## src/rtl/emif_shim_cmd_split.sv

```systemverilog
// emif_shim_cmd_split
//
// Splits one read/write command of up to 2^P_LEN_W beats into a run of
// sub-commands. Each sub-command is at most P_MAX_BURST beats and never
// crosses a P_BOUNDARY-byte address boundary. Output goes to the skid stage
// in front of the EMIF.
//
// Ports:
//   clk, rst_n          clock, asynchronous active-low reset
//   in_valid/in_ready   parent command handshake (accepted only when idle)
//   in_addr             start byte address; sub-beat bits are ignored
//   in_len              parent length, beats-1
//   in_write            1 = write, 0 = read
//   out_valid/out_ready sub-command handshake
//   out_addr            beat-aligned sub-command address
//   out_len             sub-command length, beats-1
//   out_write           write flag of the parent
//   out_last            final sub-command of the parent
//   busy                a parent command is being split
//
// Every output comes straight from a flop, so there is no combinational path
// from in_* or out_ready to any output.

module emif_shim_cmd_split #(
   parameter int unsigned P_ADDR_W         = 32,
   parameter int unsigned P_LEN_W          = 8,
   parameter int unsigned P_MAX_BURST      = 16,
   parameter int unsigned P_BYTES_PER_BEAT = 64,
   parameter int unsigned P_BOUNDARY       = 4096
) (
   input  logic                           clk,
   input  logic                           rst_n,

   input  logic                           in_valid,
   input  logic [P_ADDR_W-1:0]            in_addr,
   input  logic [P_LEN_W-1:0]             in_len,
   input  logic                           in_write,
   output logic                           in_ready,

   output logic                           out_valid,
   output logic [P_ADDR_W-1:0]            out_addr,
   output logic [$clog2(P_MAX_BURST)-1:0] out_len,
   output logic                           out_write,
   output logic                           out_last,
   input  logic                           out_ready,

   output logic                           busy
);

   localparam int unsigned LenOutW = $clog2(P_MAX_BURST);
   localparam int unsigned BeatW   = $clog2(P_BYTES_PER_BEAT);
   // Remaining beats reach in_len+1, which needs one bit more than in_len.
   localparam int unsigned RemW    = P_LEN_W + 1;
   // Working width for the beat-count minimum; wide enough for every operand.
   localparam int unsigned CntW    = 32;

   localparam logic [P_ADDR_W-1:0] AlignMask = ~P_ADDR_W'(P_BYTES_PER_BEAT - 1);
   localparam logic [P_ADDR_W-1:0] BndMask   = P_ADDR_W'(P_BOUNDARY - 1);

   typedef enum logic [0:0] {
      StIdle,
      StSplit
   } state_e;

   state_e               state_q, state_d;
   // Beats still owed to the parent, including the sub-command on the output.
   logic [RemW-1:0]      rem_q, rem_d;
   logic [P_ADDR_W-1:0]  out_addr_q, out_addr_d;
   logic [LenOutW-1:0]   out_len_q, out_len_d;
   logic                 out_write_q, out_write_d;
   logic                 out_last_q, out_last_d;

   // Source of the sub-command being loaded next.
   logic                 load;
   logic [P_ADDR_W-1:0]  src_addr;
   logic [RemW-1:0]      src_rem;

   logic [RemW-1:0]      cur_beats;
   logic [P_ADDR_W-1:0]  next_addr;
   logic [CntW-1:0]      bnd_room;
   logic [CntW-1:0]      beats;

   // Beats and byte stride of the sub-command currently presented.
   always_comb begin
      cur_beats = RemW'(out_len_q) + RemW'(1);
      // Natural P_ADDR_W-bit overflow gives the required wrap to 0.
      next_addr = out_addr_q + ((P_ADDR_W'(out_len_q) + P_ADDR_W'(1)) << BeatW);
   end

   always_comb begin
      state_d     = state_q;
      rem_d       = rem_q;
      out_addr_d  = out_addr_q;
      out_len_d   = out_len_q;
      out_write_d = out_write_q;
      out_last_d  = out_last_q;

      load     = 1'b0;
      src_addr = out_addr_q;
      src_rem  = rem_q;

      unique case (state_q)
         StIdle: begin
            if (in_valid) begin
               load        = 1'b1;
               src_addr    = in_addr & AlignMask;
               src_rem     = RemW'(in_len) + RemW'(1);
               out_write_d = in_write;
               state_d     = StSplit;
            end
         end
         StSplit: begin
            if (out_ready) begin
               if (out_last_q) begin
                  state_d = StIdle;
                  rem_d   = '0;
               end else begin
                  load     = 1'b1;
                  src_addr = next_addr;
                  src_rem  = rem_q - cur_beats;
               end
            end
         end
         default: state_d = StIdle;
      endcase

      // beats = min(remaining, max burst, beats left before the boundary).
      // bnd_room is always >= 1 because the address is beat-aligned.
      bnd_room = (CntW'(P_BOUNDARY) - CntW'(src_addr & BndMask)) >> BeatW;
      beats    = CntW'(src_rem);
      if (beats > CntW'(P_MAX_BURST)) begin
         beats = CntW'(P_MAX_BURST);
      end
      if (beats > bnd_room) begin
         beats = bnd_room;
      end

      if (load) begin
         rem_d      = src_rem;
         out_addr_d = src_addr;
         out_len_d  = LenOutW'(beats - CntW'(1));
         out_last_d = (beats == CntW'(src_rem));
      end
   end

   always_ff @(posedge clk or negedge rst_n) begin
      if (!rst_n) begin
         state_q     <= StIdle;
         rem_q       <= '0;
         out_addr_q  <= '0;
         out_len_q   <= '0;
         out_write_q <= 1'b0;
         out_last_q  <= 1'b0;
      end else begin
         state_q     <= state_d;
         rem_q       <= rem_d;
         out_addr_q  <= out_addr_d;
         out_len_q   <= out_len_d;
         out_write_q <= out_write_d;
         out_last_q  <= out_last_d;
      end
   end

   // The output is valid for the whole time a parent is being split, so the
   // handshake flags decode directly from the state flop.
   assign in_ready  = (state_q == StIdle);
   assign busy      = (state_q == StSplit);
   assign out_valid = (state_q == StSplit);
   assign out_addr  = out_addr_q;
   assign out_len   = out_len_q;
   assign out_write = out_write_q;
   assign out_last  = out_last_q;

endmodule

```

## config.mk

```make
export PLATFORM = ihp-sg13g2
export DESIGN_NAME = emif_shim_cmd_split
export DESIGN_NICKNAME = d
export VERILOG_FILES = /design/src/rtl/emif_shim_cmd_split.sv
export SDC_FILE = /design/constraint.sdc
export NUM_CORES = 1
export LEC_CHECK = 0
export BUFFER_PORTS_ARGS = -buffer_cell sg13g2_buf_2
export CORE_ASPECT_RATIO = 1.5
export CORE_MARGIN = 22
export CORE_UTILIZATION = 61
export CTS_CLUSTER_DIAMETER = 120
export DETAILED_ROUTE_END_ITERATION = 16
export GPL_ROUTABILITY_DRIVEN = 0
export PLACE_DENSITY = 0.95
export SLEW_MARGIN = 25
export SYNTH_ARGS = -nofsm -noshare
export SYNTH_HDL_FRONTEND = slang
export SYNTH_SLANG_ARGS = --single-unit
```

## constraint.sdc

```tcl
create_clock -name clk -period 5.45 [get_ports clk]
set_input_delay 0.545 -clock clk [delete_from_list [all_inputs] [get_ports clk]]
set_output_delay 0.545 -clock clk [all_outputs]
set_load 0.05 [all_outputs]
```

==> metrics.log, run 1 <==
[metrics] share of synthesized cell area in and, or, nand and nor gates: 29.81%
[metrics] buffers and inverters on the worst path: 2
[metrics] clock share of power: 7.3%
[metrics] final global-route overflow total: 0
[metrics] routed length per instance: 27.07 um
[metrics] Reg2Reg Launch Point: busy
[metrics] Worst Hold Depth: 1
[metrics] fraction of synthesized cell area in xor and xnor cells: 5.198%
[metrics] depth of the most critical reg-to-reg path: 11
[metrics] final-stage net count: 620
[metrics] part of the power in combinational logic: 52.3%
[metrics] total routed wire length on the Metal2 layer: 8180 um
[metrics] prevailing post-synth register cell: dfrbpq_1
[metrics] Worst VDD drop: 3179 uV
[metrics] CP Class: input pin to flip-flop
[metrics] dominant combinational cell family by area after synthesis: simple AND/OR/NAND/NOR gates
[metrics] count of inserted antenna diode cells: 0
[metrics] number of buffers created by CTS: 9
[metrics] core area: 10660 sq um
[metrics] kind of cell adding the most delay to the critical path: compound AO/OA/AOI/OAI gates
[metrics] clock latency on the worst-skew pair: 0.23 ns
[metrics] data arrival at the endpoint of the critical path: 2.49 ns
[metrics] number of antenna violations at the first check in global routing: 0
[metrics] top-level I/O count: 86
[metrics] ratio of cells with drive above 1 in the final layout: 17.28%
[metrics] standard-cell rows: 33
[metrics] required time of the critical path: 5.53 ns
[metrics] via count of the first global-routing pass: 3537
[metrics] hold buffer count at CTS: 0
[metrics] fraction of the cycle the final worst path needs: 44.17%
[metrics] outcome: complete, no violations
[metrics] setup tns final: 0 ns
[metrics] largest area contributor in the synthesized netlist: dfrbpq_1
[metrics] part of the Yosys area used for sequential elements: 35.09%
[metrics] leading post-synthesis cells by cell area: dfrbpq_1 (35%), o21ai_1 (6.1%), nor2_1 (5.4%), nand2_1 (5.2%), a21oi_1 (3.9%)
[metrics] highest achievable clock rate: 0.4154 GHz
[metrics] Max clock buf depth: 2
[metrics] die width: 129.6 um
[metrics] wire length after detailed routing: 15510 um
[metrics] stage delay of the slowest cell on the critical path: 0.35 ns
[metrics] warning count from the yosys run: 1
[metrics] clock slew at the register clock pins of the worst setup and hold paths: 0.04 ns
[metrics] Worst Hold End: out_addr[3]
[metrics] switching power of the nets: 811.6 uW
[metrics] sequential fraction of design power: 40.3%
[metrics] cell-by-cell listing of the critical path: buf_2 > nand3b_1 > buf_1 > o21ai_1 > nor2_1 > nor2b_1 > and2_1 > a21oi_1 > a21oi_2 > o21ai_1 > a221oi_1 > a221oi_1
[metrics] number of max-cap violations: 0
[metrics] input/output buffers: 79
[metrics] largest net degree at the start of global routing: 9
[metrics] Initial DRC Count: 396
[metrics] post-synthesis instance area: 6702 sq um
[metrics] RSZ-0062 raised after global routing: false
[metrics] CP Capture Type: flip-flop
[metrics] HPWL after detailed placement: 12550 um
[metrics] type of element launching the critical path: input pin
[metrics] Avg Inst Size Synth: 13.76 sq um
[metrics] remaining design rule violation count: 0
[metrics] H-tree depth: 3
[metrics] number of setup violations in the final report: 0
[metrics] floorplan die height: 172.4 um
[metrics] Total GRT Usage: 9.430%
[metrics] Post-Synthesis Net Count: 532
[metrics] effective utilization at floorplan: 62.89%
[metrics] area enclosed by the die boundary: 22340 sq um
[metrics] fraction of power spent switching nets: 43.33%
[metrics] average via count per standard cell: 6.876
[metrics] count of pins over their slew limit: 0
[metrics] tightest slew margin relative to the limit: 84.91%
[metrics] Metal4 wirelength from detailed routing: 1324 um
[metrics] dominant cell by count in the synthesized netlist: nor2_1
[metrics] clock tree from TritonCTS: done
[metrics] sum of internal, switching and leakage power: 1.873 mW
[metrics] library cell contributing the largest single delay on the critical path: a221oi_1
[metrics] global-route wire length before repair: 23310 um
[metrics] count of antenna-violating nets left after detailed routing: 0
[metrics] multiplexer share of the synthesized area: 3.276%
[metrics] post-CTS setup repair buffer count: 0
[metrics] final setup skew: 0.006749 ns
[metrics] number of synthesized register bits: 48
[metrics] leak pwr: 245.2 nW
[metrics] # clock sinks: 48
[metrics] fin crit period: 2.407 ns
[metrics] class of the most critical hold timing path: flip-flop to flip-flop
[metrics] number of max-fanout violations in the final report: 0
[metrics] Reg2Reg Setup Slack: 3.12 ns
[metrics] TritonRoute pass-1 iters: 5
[metrics] cell count after synthesis: 487
[metrics] Critical R2R Capture: out_len[1]
[metrics] synthesis-to-finish area growth: 10.02%
[metrics] beginning of the worst hold path: out_addr[3]
[metrics] P_int: 1.061 mW
[metrics] Metal3 routed WL: 6004 um
[metrics] number of tap cells inserted: 0
[metrics] measured slew at the worst slew-check pin: 0.3783 ns
[metrics] ranking of synthesized cells by instance count: nor2_1 (50), dfrbpq_1 (48), nand2_1 (48), o21ai_1 (45), a21oi_1 (29)
[metrics] Critical Path Fanout Max: 8
[metrics] count of endpoints failing hold in the final timing report: 0
[metrics] library cells used by synthesis: 37
[metrics] power per unit of standard cell area: 254.0 nW/um^2
[metrics] Resized Gates After CTS: 0
[metrics] clock root cell: buf_4
[metrics] area fraction in compound gates after synthesis: 18.32%
[metrics] via total after detailed routing: 3940
[metrics] share of the synthesized area in the top cell type: 35.09%
## worst max-delay path by stage
stage,endpoint,depth (start not counted),startpoint
2_1_floorplan,out_len[0],13,out_ready
3_3_place_gp,out_len[1],12,out_ready
3_5_place_dp,out_len[1],11,out_ready
4_1_cts,out_len[1],11,out_ready
5_1_grt,out_len[1],11,out_ready
6_report,out_len[1],12,out_ready
## final cells by class
| cell class | instances | area (sq um) |
|---|---|---|
| Clock buffer | 9 | 130.6 |
| Inverter | 26 | 141.5 |
| Multi-Input combinational cell | 378 | 3794 |
| Fill cell | 531 | 3284 |
| Sequential cell | 48 | 2351 |
| Timing Repair Buffer | 112 | 956.2 |
## metal layers
metal	GRT usage, %	vias to the layer above	part of all wire, %
Metal1	-	1904	-
Metal5	0	-	0
Metal3	12.21	218	39
Metal2	26.80	1818	53
Metal4	0.4888	0	8.5
## through the flow
stage               util [%]  cell area [sq um]  hold WS, ns  std cells  worst slack, ns
floorplan                  -               6702       0.2835        487            3.377
global placement       67.96               7243       0.2737        564            3.020
detailed placement     67.96               7243       0.2783        564            2.885
CTS                    69.19               7374       0.2908        573            3.095
global route           69.19               7374       0.3049        573            2.949
finish                 69.19               7374       0.2856        573            3.043
## cell usage in the layout, fill, tap and decap left out, types with 7 or more instances in the layout
master | synthesis | layout
o21ai_1 | 45 | 45
nand3_1 | 28 | 28
and2_1 | 22 | 22
buf_2 | 6 | 79
mux2_1 | 10 | 10
buf_4 | 5 | 9
buf_1 | 17 | 33
dfrbpq_1 | 48 | 48
xnor2_1 | 14 | 14
nor3_1 | 15 | 15
nand2_1 | 48 | 48
xor2_1 | 10 | 10
inv_1 | 26 | 26
nand4_1 | 8 | 8
a221oi_1 | 13 | 13
nor2b_1 | 9 | 9
a21o_1 | 7 | 7
a22oi_1 | 19 | 19
a21oi_1 | 29 | 29
nand2b_1 | 13 | 13
nor2_1 | 50 | 50
## registers in the layout (all words and copies together), names as in the netlist
| signal | cells |
|---|---|
| out_write | 1 |
| out_last | 1 |
| out_len | 4 |
| rem_q | 9 |
| out_addr | 32 |
| busy | 1 |
## power groups by stage
stage | logic (mW) | registers (mW) | clock network (mW)
after floorplan | 0.644 | 0.884 | 0
after global placement | 0.924 | 0.752 | 0
after detailed placement | 0.961 | 0.760 | 0
after CTS | 0.969 | 0.754 | 0.139
after global routing | 1.05 | 0.769 | 0.151
final | 0.981 | 0.755 | 0.137
## cells by family (layout without fill, tap and decap cells)
family,count (synthesis),count (layout)
AND/OR/NAND/NOR,225,225
AO/OA/AOI/OAI,118,118
buffers and inverters,61,147
flip-flops,48,48
XOR/XNOR,24,24
multiplexers,11,11
(Power assumes the default switching activity.)
==> run 2, diff against run 1 <==
Settings changed: CORE_UTILIZATION 61 to 57, PLACE_DENSITY 0.95 to 0.91.
Clock period 5.45 ns to 2.4 ns, I/O delays scaled along.
==> run 2 against run 1 <==
Clock skew grew 0.0026 ns. Clock power is 120% higher. Critical path type is now flip-flop to flip-flop. Critical path depth shrank 2. Highest routed layer is now Metal5. Sequential cell count unchanged. Worst hold slack got worse by 0.094 ns. Cell area up 0.79%.
==> metrics.log, run 2 (synthesis gave the netlist of run 1 again) <==
[metrics] average via count per standard cell: 6.666
[metrics] HPWL after detailed placement: 12160 um
[metrics] Critical Path Fanout Max: 6
[metrics] measured slew at the worst slew-check pin: 0.3092 ns
[metrics] CP Capture Type: flip-flop
[metrics] class of the most critical hold timing path: input pin to flip-flop
[metrics] via total after detailed routing: 3873
[metrics] number of max-fanout violations in the final report: 0
[metrics] die width: 132.5 um
[metrics] clock latency on the worst-skew pair: 0.23 ns
[metrics] count of antenna-violating nets left after detailed routing: 0
[metrics] fin crit period: 2.170 ns
[metrics] ratio of cells with drive above 1 in the final layout: 17.04%
[metrics] remaining design rule violation count: 0
[metrics] highest achievable clock rate: 0.4608 GHz
[metrics] type of element launching the critical path: flip-flop
[metrics] largest net degree at the start of global routing: 9
[metrics] global-route wire length before repair: 23610 um
[metrics] most frequent cells in the layout: buf_2 (79), nor2_1 (50), nand2_1 (48), dfrbpq_1 (48), o21ai_1 (45)
[metrics] number of inserted filler cells in the final layout: 604
[metrics] CP Class: flip-flop to flip-flop
[metrics] clock share of power: 7.3%
[metrics] number of buffers created by CTS: 9
[metrics] design area: 7432 sq um
[metrics] synthesis-to-finish area growth: 10.88%
[metrics] worst slack at placement: 0.2468 ns
[metrics] wire length after detailed routing: 14970 um
[metrics] outcome: complete, no violations
[metrics] H-tree depth: 3
[metrics] # clock sinks: 48
[metrics] tightest hold margin: 0.1915 ns
[metrics] routed length per instance: 25.76 um
[metrics] number of antenna violations at the first check in global routing: 0
[metrics] Worst VDD drop: 6843 uV
[metrics] max reg flops: 32
[metrics] floorplan die height: 176.8 um
[metrics] clock slew at the register clock pins of the worst setup and hold paths: 0.05 ns
[metrics] final global-route overflow total: 0
[metrics] TritonRoute pass-1 iters: 5
[metrics] count of pins over their slew limit: 0
[metrics] effective utilization at floorplan: 59.05%
[metrics] final-stage net count: 628
[metrics] final non-filler cell total: 581
[metrics] required time of the critical path: 2.48 ns
[metrics] number of tap cells inserted: 0
[metrics] switching power of the nets: 1.832 mW
[metrics] standard-cell rows: 34
[metrics] Initial DRC Count: 320
[metrics] final setup slack of the worst path: 0.2301 ns
[metrics] clock tree from TritonCTS: done
[metrics] RSZ-0062 raised after global routing: false
[metrics] fraction of power spent switching nets: 43.09%
[metrics] cell area after placement: 7301 sq um
[metrics] count of inserted antenna diode cells: 0
[metrics] hold buffer count at CTS: 0
[metrics] number of setup violations in the final report: 0
[metrics] P_int: 2.419 mW
[metrics] final setup skew: 0.009376 ns
[metrics] Total GRT Usage: 8.896%
[metrics] number of placed instances, taps included: 572
[metrics] power per unit of standard cell area: 572.0 nW/um^2
[metrics] sequential fraction of design power: 40.3%
[metrics] core area: 11350 sq um
[metrics] most frequent standard cell in the layout excluding fill and tap cells: buf_2
[metrics] data arrival at the endpoint of the critical path: 2.25 ns
[metrics] Max clock buf depth: 2
[metrics] top-level I/O count: 86
[metrics] via count of the first global-routing pass: 3664
[metrics] number of max-cap violations: 0
[metrics] tightest slew margin relative to the limit: 87.67%
[metrics] area enclosed by the die boundary: 23430 sq um
[metrics] part of the power in combinational logic: 52.4%
[metrics] fraction of the cycle the final worst path needs: 90.41%
[metrics] post-layout utilization of the core: 65.47%
[metrics] post-CTS setup repair buffer count: 0
[metrics] count of endpoints failing hold in the final timing report: 0
[metrics] sum of internal, switching and leakage power: 4.251 mW
[metrics] clock root cell: buf_4
[metrics] input/output buffers: 79
[metrics] leak pwr: 282.5 nW
[metrics] Resized Gates After CTS: 0
[metrics] setup tns final: 0 ns
## run 2: cell count changes in the layout (fill, tap and decap cells not counted), sizes merged
cell | before | now
buf | 121 | 129
## run 2: layer usage
| metal | track usage [%] | wire length (um) | vias to the layer above |
|---|---|---|---|
| Metal2 | 24.91 | 8011 | 1756 |
| Metal1 | - | - | 1925 |
| Metal5 | 0 | 14 | - |
| Metal4 | 0.1005 | 1001 | 4 |
| Metal3 | 12.18 | 5938 | 188 |
## run 2: power by group through the flow
| stage | clock network [mW] | logic (mW) | registers [mW] |
|---|---|---|---|
| finish | 0.308 | 2.23 | 1.71 |
| global route | 0.345 | 2.42 | 1.74 |
| CTS | 0.314 | 2.21 | 1.71 |
| detailed placement | 0 | 2.19 | 1.72 |
| global placement | 0 | 2.12 | 1.71 |
| floorplan | 0 | 1.46 | 2.01 |
## run 2: final cells by class
type	instances	area, sq um	area share [%]
Inverter	26	141.5	1.904
Timing Repair Buffer	120	1014	13.65
Sequential cell	48	2351	31.64
Multi-Input combinational cell	378	3794	51.05
Clock buffer	9	130.6	1.758
## run 2: critical path: stages, from the launching register on
cell      delay [ns]
dfrbpq_1        0.24
buf_1           0.15
nand2b_1        0.17
nor2_1          0.12
a21o_2          0.17
o21ai_1         0.17
nand3_1         0.17
a221oi_1        0.26
o21ai_1         0.14
a221oi_1        0.30
a221oi_1        0.14
## run 2: worst paths after layout
check                       startpoint      endpoint  slack [ns]  cells past startpoint
min                        in_addr[29]  out_addr[29]        0.19                      3
max in group asynchronous        rst_n          busy        1.47                      4
max reg2reg                       busy    out_len[0]        0.23                     10
min in group asynchronous        rst_n  out_addr[21]        0.23                      1
min reg2reg                out_addr[2]   out_addr[2]        0.29                      1
max                               busy    out_len[0]        0.23                     10
==> run 3, diff against run 2 <==
Settings changed: BUFFER_PORTS_ARGS -buffer_cell sg13g2_buf_2 to default, CELL_PAD_IN_SITES_DETAIL_PLACEMENT from default to 0, CELL_PAD_IN_SITES_GLOBAL_PLACEMENT from default to 1, CORE_UTILIZATION 57 to 49, DONT_BUFFER_PORTS from default to 1, PLACE_DENSITY 0.91 to 0.9.
==> run 3 against run 2 <==
Worst hold slack got worse by 0.026 ns. Clock power increased by 55%. Largest power group is now registers. Highest routed layer unchanged. Global-route usage decreased by 1.0 points.
==> metrics.log, run 3 (synthesis gave the netlist of run 1 again) <==
[metrics] power per unit of standard cell area: 620.2 nW/um^2
[metrics] setup tns final: 0 ns
[metrics] number of max-cap violations: 0
[metrics] count of antenna-violating nets left after detailed routing: 0
[metrics] top-level I/O count: 86
[metrics] most frequent standard cell in the layout excluding fill and tap cells: nor2_1
[metrics] clock slew at the register clock pins of the worst setup and hold paths: 0.03 ns
[metrics] final-stage net count: 556
[metrics] highest achievable clock rate: 0.4625 GHz
[metrics] number of antenna violations at the first check in global routing: 0
[metrics] depth of the most critical reg-to-reg path: 10
[metrics] via count of the first global-routing pass: 3395
[metrics] tightest slew margin relative to the limit: 85.22%
[metrics] core area: 13290 sq um
[metrics] measured slew at the worst slew-check pin: 0.3705 ns
[metrics] number of setup violations in the final report: 0
[metrics] count of endpoints failing hold in the final timing report: 0
[metrics] clock root cell: buf_8
[metrics] clock share of power: 11.2%
[metrics] P_int: 2.455 mW
[metrics] wire length after detailed routing: 14910 um
[metrics] CP Capture Type: flip-flop
[metrics] synthesis-to-finish area growth: 2.301%
[metrics] Resized Gates After CTS: 0
[metrics] part of the power in combinational logic: 42.4%
[metrics] outcome: complete, no violations
[metrics] average via count per standard cell: 6.902
[metrics] Metal4 wirelength from detailed routing: 613 um
[metrics] library cell contributing the largest single delay on the critical path: a221oi_1
[metrics] switching power of the nets: 1.796 mW
[metrics] area enclosed by the die boundary: 26120 sq um
[metrics] # clock sinks: 48
[metrics] effective utilization at floorplan: 50.42%
[metrics] most frequent cells in the layout: nor2_1 (50), nand2_1 (48), dfrbpq_1 (48)
[metrics] floorplan die height: 187.2 um
[metrics] number of buffers created by CTS: 9
[metrics] die width: 139.5 um
[metrics] count of pins over their slew limit: 0
[metrics] CP Class: flip-flop to flip-flop
[metrics] remaining design rule violation count: 0
[metrics] number of inserted filler cells in the final layout: 802
[metrics] routed length per instance: 29.29 um
[metrics] HPWL after detailed placement: 11810 um
[metrics] cell-by-cell listing of the critical path: buf_2 > or3_1 > and4_1 > or4_1 > o21ai_1 > nand3_1 > a221oi_1 > o21ai_1 > a221oi_1 > a221oi_1
[metrics] post-CTS setup repair buffer count: 0
[metrics] ratio of cells with drive above 1 in the final layout: 4.912%
[metrics] Initial DRC Count: 224
[metrics] Metal3 routed WL: 5993 um
[metrics] largest net degree at the start of global routing: 49
[metrics] total routed wire length on the Metal2 layer: 8255 um
[metrics] standard-cell rows: 37
[metrics] Critical Path Fanout Max: 6
[metrics] number of tap cells inserted: 0
[metrics] fraction of the cycle the final worst path needs: 90.09%
[metrics] kind of cell adding the most delay to the critical path: compound AO/OA/AOI/OAI gates
[metrics] TritonRoute pass-1 iters: 4
[metrics] leak pwr: 428.0 nW
[metrics] class of the most critical hold timing path: input pin to asynchronous set/reset pin
[metrics] type of element launching the critical path: flip-flop
[metrics] final global-route overflow total: 0
[metrics] data arrival at the endpoint of the critical path: 2.19 ns
[metrics] sequential fraction of design power: 46.4%
[metrics] required time of the critical path: 2.42 ns
[metrics] count of inserted antenna diode cells: 0
[metrics] H-tree depth: 3
[metrics] hold buffer count at CTS: 0
[metrics] most used cell, CP: a221oi_1
[metrics] max reg flops: 32
[metrics] Max clock buf depth: 2
[metrics] clock tree from TritonCTS: done
[metrics] fraction of power spent switching nets: 42.25%
[metrics] input/output buffers: 0
[metrics] RSZ-0062 raised after global routing: false
[metrics] fin crit period: 2.162 ns
[metrics] via total after detailed routing: 3513
[metrics] Worst VDD drop: 7884 uV
[metrics] sum of internal, switching and leakage power: 4.252 mW
[metrics] number of max-fanout violations in the final report: 0
[metrics] final setup skew: 0.003877 ns
[metrics] buffers and inverters on the worst path: 1
[metrics] uppermost layer routed: Metal5
[metrics] number of gates on the worst path with buffers counted: 10
[metrics] global-route wire length before repair: 23030 um
[metrics] Total GRT Usage: 7.862%
[metrics] clock latency on the worst-skew pair: 0.17 ns
[metrics] stage delay of the slowest cell on the critical path: 0.32 ns
## run 3: changes by cell type in the layout (fill, tap and decap cells not counted)
cell   change
buf_2     -74
buf_4      -9
buf_8      +9
buf_1      +2
## run 3: final cells by class
type                    count  area [sq um]  area share (%)
clock buffers               9         212.3           3.096
multi-input cells         378          3794           55.33
inverters                  26         141.5           2.064
repair buffers             48         357.4           5.213
flip-flops and latches     48          2351           34.29
## run 3: power groups by stage
stage	clock [mW]	combinational (mW)	sequential, mW
3_3_place_gp	0	1.73	1.98
4_1_cts	0.485	1.78	1.98
6_report	0.476	1.80	1.97
2_1_floorplan	0	1.46	2.01
5_1_grt	0.515	1.99	2.01
3_5_place_dp	0	1.77	1.99
## run 3: metrics by stage
step           setup WS (ns)  instance area [sq um]  utilization, %  instances  hold WS, ns
6_report              0.2379                   6857           51.58        509       0.1657
3_3_place_gp          0.3629                   6644           49.99        500       0.3017
3_5_place_dp          0.2918                   6644           49.99        500       0.3163
2_1_floorplan         0.4413                   6702               -        487       0.2835
5_1_grt              0.09863                   6857           51.58        509       0.1548
4_1_cts               0.2775                   6857           51.58        509       0.1696
## run 3: final timing paths
path / endpoint / start / slack [ns]
hold reg to reg: rem_q[0] / rem_q[0] / 0.32
max in group asynchronous: out_addr[29] / rst_n / 2.18
hold / removal: out_addr[21] / rst_n / 0.17
setup reg to reg: out_len[0] / out_len[0] / 0.24
setup / recovery: out_len[0] / out_len[0] / 0.24
min in group clk: out_addr[26] / in_addr[26] / 0.18
## run 3: per-layer routing
layer | global-route usage, % | vias up
Metal5 | 0 | -
Metal4 | 0.1055 | 6
Metal3 | 10.83 | 87
Metal2 | 21.81 | 1647
Metal1 | - | 1773
